[src/rtl/mul_sched_pkg.sv]
// Shared types and defaults for the multiplier scheduler slice.
package mul_sched_pkg;

  typedef enum logic [1:0] {IDLE, LOAD, RUN, RESP} state_t;

  localparam int N_DEF    = 4;
  localparam int NREQ_DEF = 4;
  localparam int TMO_DEF  = 8;

  // Requester index width, never below one bit.
  function automatic int id_width(input int nreq);
    return (nreq > 1) ? $clog2(nreq) : 1;
  endfunction

endpackage

[src/rtl/mul_sched_if.sv]
// Request/response channels between the ALU issue logic and the scheduler.
interface mul_sched_if
  import mul_sched_pkg::*;
#(
  parameter int N    = N_DEF,
  parameter int NREQ = NREQ_DEF
) ();

  localparam int IW = id_width(NREQ);

  logic [NREQ-1:0]   req_valid;
  logic [NREQ-1:0]   req_ready;
  logic [NREQ*N-1:0] req_q;
  logic [NREQ*N-1:0] req_m;
  logic              rsp_valid;
  logic              rsp_ready;
  logic [IW-1:0]     rsp_id;
  logic [2*N-1:0]    rsp_p;
  logic              rsp_err;

  modport master (
    output req_valid, req_q, req_m, rsp_ready,
    input  req_ready, rsp_valid, rsp_id, rsp_p, rsp_err
  );

  modport slave (
    input  req_valid, req_q, req_m, rsp_ready,
    output req_ready, rsp_valid, rsp_id, rsp_p, rsp_err
  );

endinterface

[src/rtl/mul_sched_rr_arbiter.sv]
// Combinational round-robin picker: first valid requester at or after ptr.
module rr_arbiter
  import mul_sched_pkg::*;
#(
  parameter int NREQ = NREQ_DEF,
  parameter int IW   = id_width(NREQ)
) (
  input  logic [NREQ-1:0] req,
  input  logic [IW-1:0]   ptr,
  output logic [NREQ-1:0] grant,
  output logic [IW-1:0]   grant_idx,
  output logic            any
);

  int            raw;
  logic [IW-1:0] idx;

  // Wrap manually so non-power-of-two NREQ works too.
  always_comb begin
    grant     = '0;
    grant_idx = '0;
    any       = 1'b0;
    raw       = 0;
    idx       = '0;
    for (int k = 0; k < NREQ; k++) begin
      raw = int'(ptr) + k;
      if (raw >= NREQ) raw = raw - NREQ;
      idx = IW'(raw);
      if (!any && req[idx]) begin
        any        = 1'b1;
        grant[idx] = 1'b1;
        grant_idx  = idx;
      end
    end
  end

endmodule

[src/rtl/mul_sched.sv]
// Shares one sequential signed multiplier among NREQ requesters with
// round-robin arbitration, load/run sequencing and a run timeout.
module mul_sched
  import mul_sched_pkg::*;
#(
  parameter int N    = N_DEF,
  parameter int NREQ = NREQ_DEF,
  parameter int TMO  = TMO_DEF
) (
  input  logic           clk,
  input  logic           reset,
  mul_sched_if.slave     bus,
  output logic           busy,
  output logic           mul_rst_n,
  output logic [N-1:0]   mul_q,
  output logic [N-1:0]   mul_m,
  input  logic           mul_done,
  input  logic [2*N-1:0] mul_p
);

  localparam int IW = id_width(NREQ);
  localparam int CW = $clog2(TMO + 1);

  state_t          state, state_nxt;
  logic [IW-1:0]   rr_ptr;
  logic [CW-1:0]   run_cnt;
  logic [NREQ-1:0] grant;
  logic [IW-1:0]   grant_idx;
  logic            grant_any;
  logic            accept;
  logic            timeout;

  rr_arbiter #(.NREQ(NREQ), .IW(IW)) u_arb (
    .req       (bus.req_valid),
    .ptr       (rr_ptr),
    .grant     (grant),
    .grant_idx (grant_idx),
    .any       (grant_any)
  );

  assign accept  = (state == IDLE) && grant_any;
  assign timeout = (run_cnt == CW'(TMO - 1));

  always_ff @(posedge clk or negedge reset) begin
    if (!reset) state <= IDLE;
    else        state <= state_nxt;
  end

  // Completion is checked before timeout so a late-but-valid done still wins.
  always_comb begin
    state_nxt = state;
    case (state)
      IDLE: if (accept) state_nxt = LOAD;
      LOAD: state_nxt = RUN;
      RUN:  if (mul_done || timeout) state_nxt = RESP;
      RESP: if (bus.rsp_ready) state_nxt = IDLE;
      default: state_nxt = IDLE;
    endcase
  end

  always_comb begin
    bus.req_ready = (state == IDLE) ? grant : '0;
    bus.rsp_valid = (state == RESP);
    busy          = (state != IDLE);
  end

  // Operands stay put through RUN since the multiplier samples q late.
  always_ff @(posedge clk or negedge reset) begin
    if (!reset) begin
      rr_ptr      <= '0;
      run_cnt     <= '0;
      mul_rst_n   <= 1'b0;
      mul_q       <= '0;
      mul_m       <= '0;
      bus.rsp_id  <= '0;
      bus.rsp_p   <= '0;
      bus.rsp_err <= 1'b0;
    end else begin
      mul_rst_n <= (state_nxt == RUN);
      if (accept) begin
        rr_ptr     <= (grant_idx == IW'(NREQ - 1)) ? '0 : grant_idx + 1'b1;
        mul_q      <= bus.req_q[int'(grant_idx)*N +: N];
        mul_m      <= bus.req_m[int'(grant_idx)*N +: N];
        bus.rsp_id <= grant_idx;
      end
      case (state)
        LOAD: run_cnt <= '0;
        RUN: begin
          run_cnt <= run_cnt + 1'b1;
          if (mul_done) begin
            bus.rsp_p   <= mul_p;
            bus.rsp_err <= 1'b0;
          end else if (timeout) begin
            bus.rsp_p   <= '0;
            bus.rsp_err <= 1'b1;
          end
        end
        default: ;
      endcase
    end
  end

endmodule
[src/flat_wrapper.sv]
// flat-port wrapper written by rule: the top's interface ports become plain ports
module mul_sched_flat import mul_sched_pkg::*;
#(
  parameter int N    = N_DEF,
  parameter int NREQ = NREQ_DEF,
  parameter int TMO  = TMO_DEF
)
  (clk, reset, busy, mul_rst_n, mul_q, mul_m, mul_done, mul_p, bus_req_valid, bus_req_q, bus_req_m, bus_rsp_ready, bus_req_ready, bus_rsp_valid, bus_rsp_id, bus_rsp_p, bus_rsp_err);
  mul_sched_if #(.N(N), .NREQ(NREQ)) bus_i ();
  input  logic clk;
  input  logic reset;
  output logic busy;
  output logic mul_rst_n;
  output logic [N-1:0] mul_q;
  output logic [N-1:0] mul_m;
  input  logic mul_done;
  input  logic [2*N-1:0] mul_p;
  input wire logic [$bits(bus_i.req_valid)-1:0] bus_req_valid;
  input wire logic [$bits(bus_i.req_q)-1:0] bus_req_q;
  input wire logic [$bits(bus_i.req_m)-1:0] bus_req_m;
  input wire logic [$bits(bus_i.rsp_ready)-1:0] bus_rsp_ready;
  output wire logic [$bits(bus_i.req_ready)-1:0] bus_req_ready;
  output wire logic [$bits(bus_i.rsp_valid)-1:0] bus_rsp_valid;
  output wire logic [$bits(bus_i.rsp_id)-1:0] bus_rsp_id;
  output wire logic [$bits(bus_i.rsp_p)-1:0] bus_rsp_p;
  output wire logic [$bits(bus_i.rsp_err)-1:0] bus_rsp_err;
  assign bus_i.req_valid = bus_req_valid;
  assign bus_i.req_q = bus_req_q;
  assign bus_i.req_m = bus_req_m;
  assign bus_i.rsp_ready = bus_rsp_ready;
  assign bus_req_ready = bus_i.req_ready;
  assign bus_rsp_valid = bus_i.rsp_valid;
  assign bus_rsp_id = bus_i.rsp_id;
  assign bus_rsp_p = bus_i.rsp_p;
  assign bus_rsp_err = bus_i.rsp_err;
  mul_sched #(.N(N), .NREQ(NREQ), .TMO(TMO)) u_core (.clk(clk), .reset(reset), .bus(bus_i), .busy(busy), .mul_rst_n(mul_rst_n), .mul_q(mul_q), .mul_m(mul_m), .mul_done(mul_done), .mul_p(mul_p));
endmodule
[config.mk]
export PLATFORM = asap7
export DESIGN_NAME = mul_sched_flat
export DESIGN_NICKNAME = d
export VERILOG_FILES = /design/src/rtl/mul_sched_pkg.sv /design/src/rtl/mul_sched_if.sv /design/src/rtl/mul_sched_rr_arbiter.sv /design/src/rtl/mul_sched.sv /design/src/flat_wrapper.sv
export SDC_FILE = /design/constraint.sdc
export NUM_CORES = 1
export LEC_CHECK = 0
export ABC_AREA = 1
export BUFFER_PORTS_ARGS = -buffer_cell BUFx2_ASAP7_75t_R
export CAP_MARGIN = 40
export CORE_MARGIN = 1
export CORE_UTILIZATION = 29
export CORNER = BC
export DETAILED_ROUTE_END_ITERATION = 8
export PLACE_DENSITY = 0.56
export SETUP_SLACK_MARGIN = 50.0
export SLEW_MARGIN = 30
export SYNTH_ARGS = -nofsm -noshare
export SYNTH_HDL_FRONTEND = slang
export SYNTH_HIERARCHICAL = 1
export SYNTH_MINIMUM_KEEP_SIZE = 0
export SYNTH_SLANG_ARGS = --single-unit
[constraint.sdc]
# times in ps, capacitances in fF
create_clock -name clk -period 715 [get_ports clk]
set_input_delay 71.5 -clock clk [delete_from_list [all_inputs] [get_ports clk]]
set_output_delay 71.5 -clock clk [all_outputs]
set_load 0.5 [all_outputs]
======== Word-level counts from Yosys, hierarchy flattened ========
Cells that the tools add are included.
word-level totals
  register bits ........................... 28
  input port bits ......................... 48
cells by class
  add/sub/neg operators ................... 9
  order comparisons ....................... 12
  equal/unequal tests ..................... 6
  shift operators ......................... 2
  muxes and demuxes ....................... 43
  bitwise operators ....................... 3
  reduce and logical (&&, ||, !) cells .... 17
operators with widths
  operator               count
  $shiftx A16 B5 Y4      2
  $mux W2                12
  $mux W4                5
  $mux W8                2
  $mux W1                14
  $lt A2 B3 Y1 const B   4
  $or A4 B4 Y4           3
  $ge A3 B3 Y1 const B   3
  $bmux W1 S2            4
  $demux W1 S2           4
  $eq A2 B2 Y1 const B   4
  $ge A2 B1 Y1 const B   4
  $logic_and A1 B1 Y1    8
  $pmux W2 S4            1
  $pmux W4 S2            1
  $sub A2 B1 Y2 const B  4
  $add A2 B2 Y3 const B  2
  $reduce_bool A2 Y1     3
  $add A4 B1 Y4 const B  1
  $eq A4 B3 Y1 const B   1
  $add A2 B1 Y3 const B  1
  $ge A2 B3 Y1 const B   1
  $logic_not A1 Y1       3
  $add A2 B1 Y2 const B  1
  4 further kinds        4

======== Depth between registers and ports, before layout ========
Gate-level depths: netlist of run 1.
  depth after elaboration ................. 18
  gate-level depth with buffers ........... 17
  mapped depth without buffers ............ 14

======== Cells and area by module ========
The synthesis of run 1 kept the hierarchy.
by module, submodules not included
  module      times used  cells an instance  area an instance (um^2)  seq. area each (um^2)
  mul_sched   1           195                26.740                   10.614
  rr_arbiter  1           79                 8.704                    0.000

======== Least setup slack after synthesis of run 1 ========
No wires, ideal clock.
  path kind ............................... reg-to-reg
  start point ............................. register u_core.rr_ptr[0]
  end point ............................... register u_core.mul_q[2]
  library setup time ...................... 14.9 ps
  data arrival time ....................... 272.1 ps
  setup slack ............................. 428.0 ps
  cell stages (with the launch flop) ...... 17
  period minus slack after synthesis ...... 287.0 ps
  path through ............................ DFFASRHQNx1 -> INVx1 -> BUFx6f -> BUFx12f -> NOR2x2 -> OAI21x1 -> AOI21x1 -> AND2x4 -> NOR2x2 -> NOR2x2 -> BUFx6f -> INVx4 -> BUFx4f -> NAND2x1 -> AOI21x1 -> OAI21x1 -> NAND2x2
between the ends
  word-level cells in the longest chain between the ends .. 15
  elaborated cells on any way between the ends .. 39
RTL lines
  what                                                    RTL line                    text
  from (decl)                                             mul_sched.sv:25             logic [IW-1:0] rr_ptr;
  from (signal assigned)                                  mul_sched.sv:81             rr_ptr <= (grant_idx == IW'(NREQ - 1)) ? '0 : grant_idx + 1'b1;
  branches (longest 13 deep; another with $add A2 B1 Y3)  -
  $mux W2 *                                               mul_sched_rr_arbiter.sv:29  if (!any && req[idx]) begin
  net u_core.grant_idx[0]                                 mul_sched.sv:28             logic [IW-1:0] grant_idx;
  $shiftx A16 B5 Y4 *                                     mul_sched.sv:82             mul_q <= bus.req_q[int'(grant_idx)*N +: N];
  to (signal assigned)                                    mul_sched.sv:82
  to (decl)                                               mul_sched.sv:15             output logic [N-1:0] mul_q,
Mark *: on every way through the listed nets, which the timed path passes. The select of a mux whose other input is x is not followed.
A chain may end at the register's enable or synchronous reset.

======== Worst setup path after layout of run 1 ========
  start point ............................. register u_core.rr_ptr[0]
  end point ............................... output bus_req_ready[0]
between the ends
  word-level cells in the longest chain between the ends .. 15
  elaborated cells on any way between the ends .. 60
RTL lines
  what                                                    RTL line                    text
  branches (longest 13 deep; another with $add A2 B1 Y3)  -
  $mux W4 *                                               mul_sched_rr_arbiter.sv:29
  net u_core.grant[0]                                     mul_sched.sv:27             logic [NREQ-1:0] grant;
  $mux W4 *                                               mul_sched.sv:62             bus.req_ready = (state == IDLE) ? grant : '0;
  to (decl)                                               flat_wrapper.sv:22          output wire logic [$bits(bus_i.req_ready)-1:0] bus_req_ready;
Marks and branches as above.

==> PnR_summary.wiki, run 1 <==
{| class="wikitable"
! Metric !! Value
|-
| DRC violation count after routing || 0
|-
| CP Max Fanout || 15
|-
| Portion of the clock cycle consumed by the worst path in the final layout || 0.5359
|-
| Most frequently used flop master after synthesis || DFFASRHQNx1
|-
| Async set or reset register ratio after synthesis || 1.000
|-
| Final hold violations || 0
|-
| Number of buffers on the longest clock path || 2
|-
| Share of synthesized area occupied by flip-flops and latches || 0.2995
|-
| First-pass GRT wire length || 1112 µm
|-
| Average vias per placed instance || 5.484
|-
| Power, Total || 0.6086 mW
|-
| Clock tree from TritonCTS || done
|-
| Number of warnings reported in the yosys synthesis log || 34
|-
| CP Data Arrival Time || 312 ps
|-
| Avg Synthesized Cell Area || 0.1294 µm²
|-
| Routability Congestion || 0.5285
|-
| Post-synthesis instance total || 274
|-
| Clock insertion delay at the later pin of the skew report || 42 ps
|-
| Clock buffers created by TritonCTS || 3
|-
| Biggest area consumer among synthesized cells || DFFASRHQNx1
|-
| Area taken by multi-input logic gates || 21.13 µm²
|-
| Area fraction of the dominant cell type after synthesis || 0.2995
|-
| M2 wire length || 259 µm
|-
| Worst hold path class || input pin to async pin
|-
| Setup bufs post-CTS || 0
|-
| Wirelength per Cell || 1.545 µm
|-
| Site row count || 40
|-
| CTS H-Tree Depth || 1
|-
| Pre-CTS WS || 349.0 ps
|-
| Highest metal used || M5
|-
| Area of all placed cells without fillers || 43.01 µm²
|-
| Number of input and output port buffers inserted || 73
|-
| Total Die Area || 170.4 µm²
|-
| Number of detailed-route iterations in the first pass || 3
|-
| Clk root buf || BUFx4
|-
| Total leakage power || 21.57 nW
|-
| Antenna diode count || 0
|-
| Placed instance area || 42.53 µm²
|-
| Required time reported for the critical path endpoint || 644 ps
|-
| Relative area change from synthesis to final layout || 21.35%
|-
| Fill cell count || 619
|-
| Post-Syn Area || 35.44 µm²
|-
| Die width || 13.06 µm
|-
| Antenna Violating Nets Remaining || 0
|-
| Iteration-0 DRC count of the detailed router || 4
|-
| Skew final || 2.249 ps
|-
| Fin Setup TNS || 0 ps
|-
| Total of cells resized after clock tree synthesis || 0
|-
| Clock-pin slew on the worst setup and hold paths || 23 ps
|-
| Pin count of the biggest net entering global routing || 29
|-
| Max VDD drop || 0.003530 V
|-
| Layout Utilization || 0.3615
|-
| Number of clock sinks seen by CTS || 28
|-
| GRT Overall Usage || 0.05000
|-
| # nets final || 415
|-
| Crit start category || register
|-
| Total of max-cap violations || 0
|-
| Leading cell types by count after synthesis || NAND2x1 (56), INVx1 (34), OAI21x1 (32)
|-
| Worst-case hold slack || 37.80 ps
|-
| Slew headroom || 0.5034
|-
| Cell types with the largest area share after synthesis || DFFASRHQNx1 (30%), NAND2x1 (14%), OAI21x1 (11%)
|-
| Number of pins exceeding their max-slew limit in the final report || 0
|-
| Die boundary height || 13.06 µm
|-
| Total placed cells including tap cells || 442
|-
| Initial cell density of the core || 0.2979
|-
| Category of the worst setup path capture point || output pin
|-
| Overflow after GRT || 0
|-
| Via count of the first global-routing pass || 2514
|-
| Actual transition at the worst max-transition pin || 158.9 ps
|-
| Outcome || complete, no violations
|-
| Sequential Area || 10.61 µm²
|-
| Max frequency || 2610 MHz
|-
| Length of routed M4 wiring || 55 µm
|-
| Power density relative to cell area || 14150 nW/µm²
|-
| Hold Buf Count CTS || 0
|-
| Placed wire-length estimate after detailed placement || 576.7 µm
|-
| Critical Setup Path Class || register to output pin
|-
| Setup Viol. Count Final || 0
|-
| Count of different cell masters after synthesis || 27
|-
| Share of final-layout standard cells stronger than drive strength 1 || 0.3005
|-
| Flop and latch count out of synthesis || 28
|-
| Final critical delay including setup and external delays || 383.1 ps
|-
| WL final || 689 µm
|-
| Top-count cell post-synth || NAND2x1
|-
| Post-route non-filler standard cell count || 446
|-
| Worst setup margin || 331.9 ps
|-
| # IOs || 74
|-
| Core Footprint || 119.0 µm²
|-
| RSZ-0062 raised after global routing || no
|-
| Total number of vias || 2446
|-
| Total length of routed M3 wires || 335 µm
|}
-- registers in the layout, indices dropped and copies added, names as in the netlist --
register / cells
u_core/bus.rsp_err: 1
u_core/state: 2
u_core/rr_ptr: 2
u_core/bus.rsp_id: 2
u_core/run_cnt: 4
u_core/bus.rsp_p: 8
u_core/mul_q: 4
u_core/mul_m: 4
u_core/mul_rst_n: 1
-- cell type report --
cell class | count | area share
Tie cell | 28 | 0.02847
Sequential cell | 28 | 0.2468
Clock buffer | 4 | 0.01119
Tap cell | 80 | 0.05424
Timing Repair Buffer | 73 | 0.1237
Multi-Input combinational cell | 193 | 0.4912
Inverter | 40 | 0.04441
-- report_power, final --
part / internal, mW / switching (mW) / total (mW)
registers: 0.0978 / 0.0279 / 0.126
logic: 0.167 / 0.280 / 0.448
clock network: 0.0165 / 0.0188 / 0.0353
-- cells by family (layout without fill, tap and decap cells) --
family	after synthesis	in the layout	share of synthesized area
AOI/OAI and AO/OA	60	60	0.1917
xor gates and xnor gates	5	5	0.02262
buffers and inverters	52	117	0.1032
DFF	28	28	0.2995
other	1	28	0.001234
and+or+nand+nor	128	128	0.3817
-- per-layer routing --
layer	vias up	track usage
M1	1008	-
M2	1305	0.1085
M3	93	0.1012
M4	40	0.01810
M5	0	0.01623
M6	0	0
M7	-	0
-- worst paths after layout --
check / start / to / slack, ps / cells past startpoint
min in group clk: u_core/bus.rsp_p[4] / u_core/bus.rsp_p[4] / 38 / 1
max in group asynchronous: reset / u_core/run_cnt[1] / 653 / 1
min reg2reg: u_core/bus.rsp_p[4] / u_core/bus.rsp_p[4] / 38 / 1
max: u_core/rr_ptr[0] / bus_req_ready[0] / 332 / 8
max reg2reg: u_core/rr_ptr[0] / u_core/bus.rsp_id[0] / 346 / 10
min: reset / u_core/bus.rsp_err / 38 / 1
-- worst max-delay path: stages (launching register included) --
cell and delay, ps:
DFFASRHQNx1 48, INVx1 60, XOR2x2 47, OAI21x1 15
AOI21x1 34, NAND3x1 14, NAND3x1 14, AND3x1 19
BUFx2 13
-- cell usage in the layout, fill, tap and decap left out, types with 5 or more instances in the layout --
master and count:
NAND3x1 15, OAI21x1 32, INVx1 34, NOR2x1 31, BUFx2 73, AOI21x1 17, TIEHIx1 28, AND3x1 5
DFFASRHQNx1 28, AO21x1 6, NOR2x2 9, NAND2x1 56
Power figures use the tool's default switching activity.
==> inputs of run 2 (changes only) <==
==> constraint.sdc (replaced) <==
# times in ps, capacitances in fF
create_clock -name clk -period 400 [get_ports clk]
set_input_delay 40 -clock clk [delete_from_list [all_inputs] [get_ports clk]]
set_output_delay 40 -clock clk [all_outputs]
set_load 0.5 [all_outputs]
==> run 2 against run 1 <==
  * Cell count up 0.67%
  * Global-route usage about the same
  * Flip-flop and latch count did not move
  * Cell area up 0.37%
  * Combinational power is 79% higher
  * Clock power up 52%
  * Non-clock buffer count grew 3
  * Critical endpoint unchanged
==> PnR_summary.wiki, run 2 (synthesis results as in run 1) <==
{| class="wikitable"
! Metric !! Value
|-
| Total leakage power || 21.65 nW (+0.41%)
|-
| CP Data Arrival Time || 299 ps (-13 ps)
|-
| Setup bufs post-CTS || 0 (unchanged)
|-
| Via count of the first global-routing pass || 2495 (-0.76%)
|-
| Power density relative to cell area || 25000 nW/µm² (+77%)
|-
| Switching fraction of total power || 0.5462 (+0.009026)
|-
| Core Footprint || 119.0 µm² (unchanged)
|-
| Site row count || 40 (unchanged)
|-
| Worst path bufs/invs || 3 (+1)
|-
| Clock buffers created by TritonCTS || 3 (unchanged)
|-
| WL final || 679 µm (-1.5%)
|-
| Highest-delay cell along the critical path || INVx1
|-
| Clock power frac || 0.050 (-0.008)
|-
| First-pass GRT wire length || 1100 µm (-1.1%)
|-
| Power, Total || 1.079 mW (+77%)
|-
| Design internal power || 0.4897 mW (+74%)
|-
| Cells traversed along the worst timing path || INVx1 > BUFx3 > NAND2x1 > NAND2x1 > NOR2x1 > AOI21x1 > NAND3x1 > NAND3x1 > AND3x1 > BUFx2
|-
| Required time reported for the critical path endpoint || 360 ps (-283 ps)
|-
| # nets final || 418 (+0.72%)
|-
| Iteration-0 DRC count of the detailed router || 47 (+43)
|-
| Total of cells resized after clock tree synthesis || 0 (unchanged)
|-
| Number of flip-flops in the largest register || 8 (unchanged)
|-
| Die width || 13.06 µm (unchanged)
|-
| Average vias per placed instance || 5.448 (-0.67%)
|-
| Total number of vias || 2446 (unchanged)
|-
| Setup Viol. Count Final || 0 (unchanged)
|-
| Register containing the most flip-flops in the final layout || u_core/bus.rsp_p
|-
| Share of final-layout standard cells stronger than drive strength 1 || 0.3062 (+0.005687)
|-
| Placed wire-length estimate after detailed placement || 565.5 µm (-1.9%)
|-
| Skew final || 2.073 ps (-0.1753 ps)
|-
| Max VDD drop || 0.005551 V (+57%)
|-
| Commonest cells after routing, fill and taps aside || BUFx2 (73), NAND2x1 (56), INVx1 (34)
|-
| Number of pins exceeding their max-slew limit in the final report || 0 (unchanged)
|-
| Critical Setup Path Class || register to output pin
|-
| Initial cell density of the core || 0.2979 (unchanged)
|-
| Category of the worst setup path capture point || output pin
|-
| Length of routed M4 wiring || 46 µm (-16%)
|-
| Final critical delay including setup and external delays || 338.8 ps
|-
| Pin count of the biggest net entering global routing || 29 (unchanged)
|-
| Depth of the worst register-to-register path || 12 (+2)
|-
| Number of input and output port buffers inserted || 73 (unchanged)
|-
| Clk root buf || BUFx4
|-
| Routability Congestion || 0.5000 (-5.4%)
|-
| Fin Setup TNS || 0 ps (unchanged)
|-
| Count of cell instances traversed by the critical path || 10 (+2)
|-
| M2 wire length || 257 µm (-0.77%)
|-
| CP Max Fanout || 11 (-4)
|-
| Delay-heaviest family, CP || buffers and inverters
|-
| Portion of the clock cycle consumed by the worst path in the final layout || 0.8469
|-
| Sequential fraction of design power || 0.209 (+0.002)
|-
| Antenna diode count || 0 (unchanged)
|-
| Outcome || complete, no violations
|-
| Actual transition at the worst max-transition pin || 106.3 ps (-52.58 ps)
|-
| Final hold violations || 0 (unchanged)
|-
| Total Die Area || 170.4 µm² (unchanged)
|-
| Net Sw Power || 0.5894 mW (+80%)
|-
| Total placed cells including tap cells || 445 (+0.68%)
|-
| Crit start category || register
|-
| Number of buffers on the longest clock path || 2 (unchanged)
|-
| Delay of the slowest cell on the worst path || 48 ps (-13 ps)
|-
| Worst hold path class || input pin to async pin
|-
| Post-route non-filler standard cell count || 449 (+0.67%)
|-
| Slew headroom || 0.6677 (+0.1643)
|-
| Total of max-cap violations || 0 (unchanged)
|-
| Highest metal used || M5
|-
| Die boundary height || 13.06 µm (unchanged)
|-
| Wirelength per Cell || 1.512 µm (-2.1%)
|-
| RSZ-0062 raised after global routing || no
|-
| Antenna Violating Nets Remaining || 0 (unchanged)
|-
| Clock-pin slew on the worst setup and hold paths || 23 ps (about the same)
|-
| CTS H-Tree Depth || 1 (unchanged)
|-
| # IOs || 74 (unchanged)
|-
| GRT Overall Usage || 0.04957 (-0.0004350)
|-
| Max frequency || 2952 MHz
|-
| Clock tree from TritonCTS || done
|-
| Total length of routed M3 wires || 337 µm (+0.60%)
|-
| Overflow after GRT || 0 (unchanged)
|-
| Hold Buf Count CTS || 0 (unchanged)
|-
| Relative area change from synthesis to final layout || 21.80%
|-
| Clock insertion delay at the later pin of the skew report || 42 ps (about the same)
|-
| DRC violation count after routing || 0 (unchanged)
|-
| Number of clock sinks seen by CTS || 28 (unchanged)
|-
| Number of detailed-route iterations in the first pass || 2 (-1)
|-
| Most common library cell in the layout ignoring fill and taps || BUFx2
|-
| Fraction of power consumed by combinational cells || 0.741 (+0.006)
|}
[run 2: final cells by class]
class	count	area (µm²)
Inverter	40	1.910
Tie cell	28	1.225
Sequential cell	28	10.61
Clock buffer	3	0.3062
Clock inverter	1	0.07290
Tap cell	80	2.333
Timing Repair Buffer	76	5.584
Multi-Input combinational cell	193	21.13
Fill cell	616	75.80
[run 2: power groups by stage]
stage                     logic (mW)  registers [mW]  clock network [mW]
after floorplan                0.764           0.212                   0
after global placement         0.804           0.229                   0
after detailed placement       0.807           0.230                   0
after CTS                      0.809           0.226              0.0548
after global routing           0.846           0.230              0.0583
final                          0.800           0.225              0.0536
[run 2: path summary, 6_finish.rpt]
check                                 start             endpoint  slack, ps
hold / removal                        reset  u_core/bus.rsp_p[3]          8
setup reg to reg           u_core/rr_ptr[0]      u_core/mul_q[3]         70
min in group clk                   mul_p[3]  u_core/bus.rsp_p[3]          8
hold reg to reg            u_core/rr_ptr[0]     u_core/rr_ptr[0]         38
setup / recovery           u_core/rr_ptr[0]     bus_req_ready[0]         61
max in group asynchronous             reset      u_core/mul_q[2]        370
[run 2: stage by stage]
| step | hold WS [ps] | setup slack [ps] | util | instance area, µm² |
|---|---|---|---|---|
| final | 7.986 | 61.23 | 0.3629 | 43.17 |
| after global routing | 7.071 | 50.45 | 0.3629 | 43.17 |
| after CTS | 8.148 | 59.54 | 0.3629 | 43.17 |
| after detailed placement | 38.06 | 71.83 | 0.3597 | 42.79 |
| after global placement | 37.78 | 75.98 | 0.3597 | 42.79 |
| after floorplan | 23.10 | 113.0 | - | 36.63 |
[run 2: per-layer routing]
metal	vias up	GRT usage
M1	1014	-
M2	1300	0.1059
M3	90	0.1017
M4	42	0.01786
M5	0	0.01598
M6	0	0
M7	-	0
==> inputs of run 3 (changes only) <==
==> constraint.sdc (replaced) <==
# times in ps, capacitances in fF
create_clock -name clk -period 320 [get_ports clk]
set_input_delay 32 -clock clk [delete_from_list [all_inputs] [get_ports clk]]
set_output_delay 32 -clock clk [all_outputs]
set_load 0.5 [all_outputs]
==> run 3 against run 2 <==
  * First-iteration DRC count is 68% lower
  * Flip-flop and latch count stayed put
  * Sequential share of layout area is 2.3 points lower
==> PnR_summary.wiki, run 3 (synthesis results as in run 1) <==
{| class="wikitable"
! Metric !! Value
|-
| Outcome || complete, no violations
|-
| Worst hold path class || input pin to register
|-
| Worst setup path end || bus_req_ready[0]
|-
| Wirelength per Cell || 1.484 µm (-1.8%)
|-
| M2 wire length || 249 µm (-3.1%)
|-
| Max frequency || 3535 MHz
|-
| Count of cell instances traversed by the critical path || 9 (-1)
|-
| Routability Congestion || 0.5170 (+3.4%)
|-
| Pin count of the biggest net entering global routing || 29 (unchanged)
|-
| Reg2Reg Launch Point || u_core/rr_ptr[0]
|-
| Sequential Area || 10.61 µm² (unchanged)
|-
| CTS H-Tree Depth || 1 (unchanged)
|-
| First-pass GRT wire length || 1146 µm (+4.2%)
|-
| Crit start category || register
|-
| Portion of the clock cycle consumed by the worst path in the final layout || 0.8840
|-
| Depth of the worst register-to-register path || 15 (+3)
|-
| Clock-pin slew on the worst setup and hold paths || 23 ps (about the same)
|-
| Power density relative to cell area || 34090 nW/µm² (+36%)
|-
| Final critical delay including setup and external delays || 282.9 ps
|-
| Delay of the slowest cell on the worst path || 51 ps (+3 ps)
|-
| CP Max Fanout || 6 (-5)
|-
| Critical Setup Path Class || register to output pin
|-
| Via count of the first global-routing pass || 2633 (+5.5%)
|-
| Total of max-cap violations || 0 (unchanged)
|-
| DRC violation count after routing || 0 (unchanged)
|-
| Post-route non-filler standard cell count || 483 (+7.6%)
|-
| Placed wire-length estimate after detailed placement || 577.1 µm (+2.1%)
|-
| Clk root buf || BUFx4
|-
| Total length of routed M3 wires || 358 µm (+6.2%)
|-
| Die width || 13.06 µm (unchanged)
|-
| Total number of vias || 2603 (+6.4%)
|-
| Start point of the critical path || u_core/rr_ptr[0]
|-
| Max VDD drop || 0.009811 V (+77%)
|-
| Overflow after GRT || 0 (unchanged)
|-
| Slew headroom || 0.6660 (-0.001677)
|-
| Setup Viol. Count Final || 0 (unchanged)
|-
| Number of pins exceeding their max-slew limit in the final report || 0 (unchanged)
|-
| Number of flip-flops in the largest register || 8 (unchanged)
|-
| Average vias per placed instance || 5.389 (-1.1%)
|-
| # nets final || 452 (+8.1%)
|-
| Total placed cells including tap cells || 451 (+1.3%)
|-
| Relative area change from synthesis to final layout || 34.10%
|-
| Die boundary height || 13.06 µm (unchanged)
|-
| Number of detailed-route iterations in the first pass || 3 (+1)
|-
| Number of buffers on the longest clock path || 2 (unchanged)
|-
| Terminus of the critical flop-to-flop path || u_core/mul_q[2]
|-
| Clock insertion delay at the later pin of the skew report || 42 ps (about the same)
|-
| Length of routed M4 wiring || 62 µm (+35%)
|-
| Category of the worst setup path capture point || output pin
|-
| Iteration-0 DRC count of the detailed router || 15 (-68%)
|-
| Worst reg2reg setup slack || 50 ps (-21 ps)
|-
| Most common library cell in the layout ignoring fill and taps || BUFx2
|-
| Total Die Area || 170.4 µm² (unchanged)
|-
| Fin Setup TNS || 0 ps (unchanged)
|-
| Antenna diode count || 0 (unchanged)
|-
| RSZ-0062 raised after global routing || yes
|-
| Skew final || 3.064 ps (+0.9910 ps)
|-
| Worst path bufs/invs || 3 (unchanged)
|-
| Delay-heaviest family, CP || buffers and inverters
|-
| Clock buffers created by TritonCTS || 3 (unchanged)
|-
| Register containing the most flip-flops in the final layout || u_core/bus.rsp_p
|-
| Commonest cells after routing, fill and taps aside || BUFx2 (71), NAND2x1 (51), OAI21x1 (32)
|-
| Total leakage power || 25.60 nW (+18%)
|-
| WL final || 717 µm (+5.6%)
|-
| Highest-delay cell along the critical path || DFFASRHQNx1
|-
| Worst-case hold slack || 0.9213 ps (-7.065 ps)
|-
| Actual transition at the worst max-transition pin || 106.9 ps (+0.5368 ps)
|-
| Antenna Violating Nets Remaining || 0 (unchanged)
|-
| Site row count || 40 (unchanged)
|-
| Number of input and output port buffers inserted || 73 (unchanged)
|-
| Initial cell density of the core || 0.2979 (unchanged)
|-
| Cells traversed along the worst timing path || INVx3 > XOR2x2 > OAI21x1 > AOI21x1 > BUFx3 > NAND3x1 > NAND3x1 > AND3x1 > BUFx2
|-
| # IOs || 74 (unchanged)
|-
| Area taken by multi-input logic gates || 21.67 µm² (+2.6%)
|-
| Share of final-layout standard cells stronger than drive strength 1 || 0.3921 (+0.08583)
|-
| Required time reported for the critical path endpoint || 288 ps (-72 ps)
|-
| CP Data Arrival Time || 251 ps (-48 ps)
|-
| Clock tree from TritonCTS || done
|-
| Core Footprint || 119.0 µm² (unchanged)
|-
| Fill cell count || 630 (+2.3%)
|-
| GRT Overall Usage || 0.05137 (+0.001807)
|-
| Final hold violations || 0 (unchanged)
|-
| Number of clock sinks seen by CTS || 28 (unchanged)
|-
| CP dominant cell by count || NAND3x1
|}
-- run 3: cell count changes in the layout (fill, tap and decap cells not counted), sizes merged --
cell  change
BUF      +33
INV       +1
-- run 3: area by class of cell --
cell class	instances	area share
timing repair inverter	1	0.002147
tap	80	0.04908
clock buffer	3	0.006442
sequential	28	0.2233
inverter	40	0.04233
multi-input combinational	193	0.4558
timing repair buffer	109	0.1936
clock inverter	1	0.001534
tie	28	0.02577
-- run 3: worst min-delay path by stage --
stage                              startpoint             endpoint  slack, ps  cells past startpoint
after detailed placement  u_core/bus.rsp_p[6]  u_core/bus.rsp_p[6]         38                      1
after global routing                 mul_p[4]  u_core/bus.rsp_p[4]        0.2                      3
after floorplan                         reset   u_core/bus.rsp_err         15                      0
final                                mul_p[3]  u_core/bus.rsp_p[3]        0.9                      3
after CTS                            mul_p[0]  u_core/bus.rsp_p[0]        0.6                      3
after global placement    u_core/bus.rsp_p[3]  u_core/bus.rsp_p[3]         38                      1
-- run 3: power by group --
group	switching [mW]	total, mW	leakage, nW	internal, mW
clock network	0.0419	0.0665	0.277	0.0245
logic	0.704	1.27	22.1	0.567
registers	0.0642	0.283	3.18	0.219
-- run 3: metal layers --
metal	GRT usage	part of all wire
M3	0.1114	0.50
M7	0	0
M4	0.02024	0.086
M5	0.01574	0.064
M2	0.1019	0.35
M6	0	0
-- run 3: what timing repair did --
| item | CTS | global route |
|---|---|---|
| setup endpoints to repair | 18 | 15 |
| hold endpoints to repair | 0 | 1 |
| cloned | 1 | 1 |
| setup buffers | 16 | 9 |
| hold buffers | 0 | 1 |
| gates resized for setup | 12 | 17 |
| pin swaps | 17 | 16 |
-- run 3: through the flow --
step	worst slack, ps	instance area [µm²]	power (mW)	utilization
after floorplan	43.80	36.92	1.248	-
after global placement	20.68	43.40	1.329	0.3648
after detailed placement	17.64	43.40	1.335	0.3648
after CTS	35.02	45.77	1.508	0.3847
after global routing	27.91	47.53	1.693	0.3995
final	37.12	47.53	1.621	0.3995
-- run 3: worst min-delay path: cells and delay by family --
kind	cells	cell delay (ps)
compound gates	1	6
buf+inv	1	11
simple gates	1	8
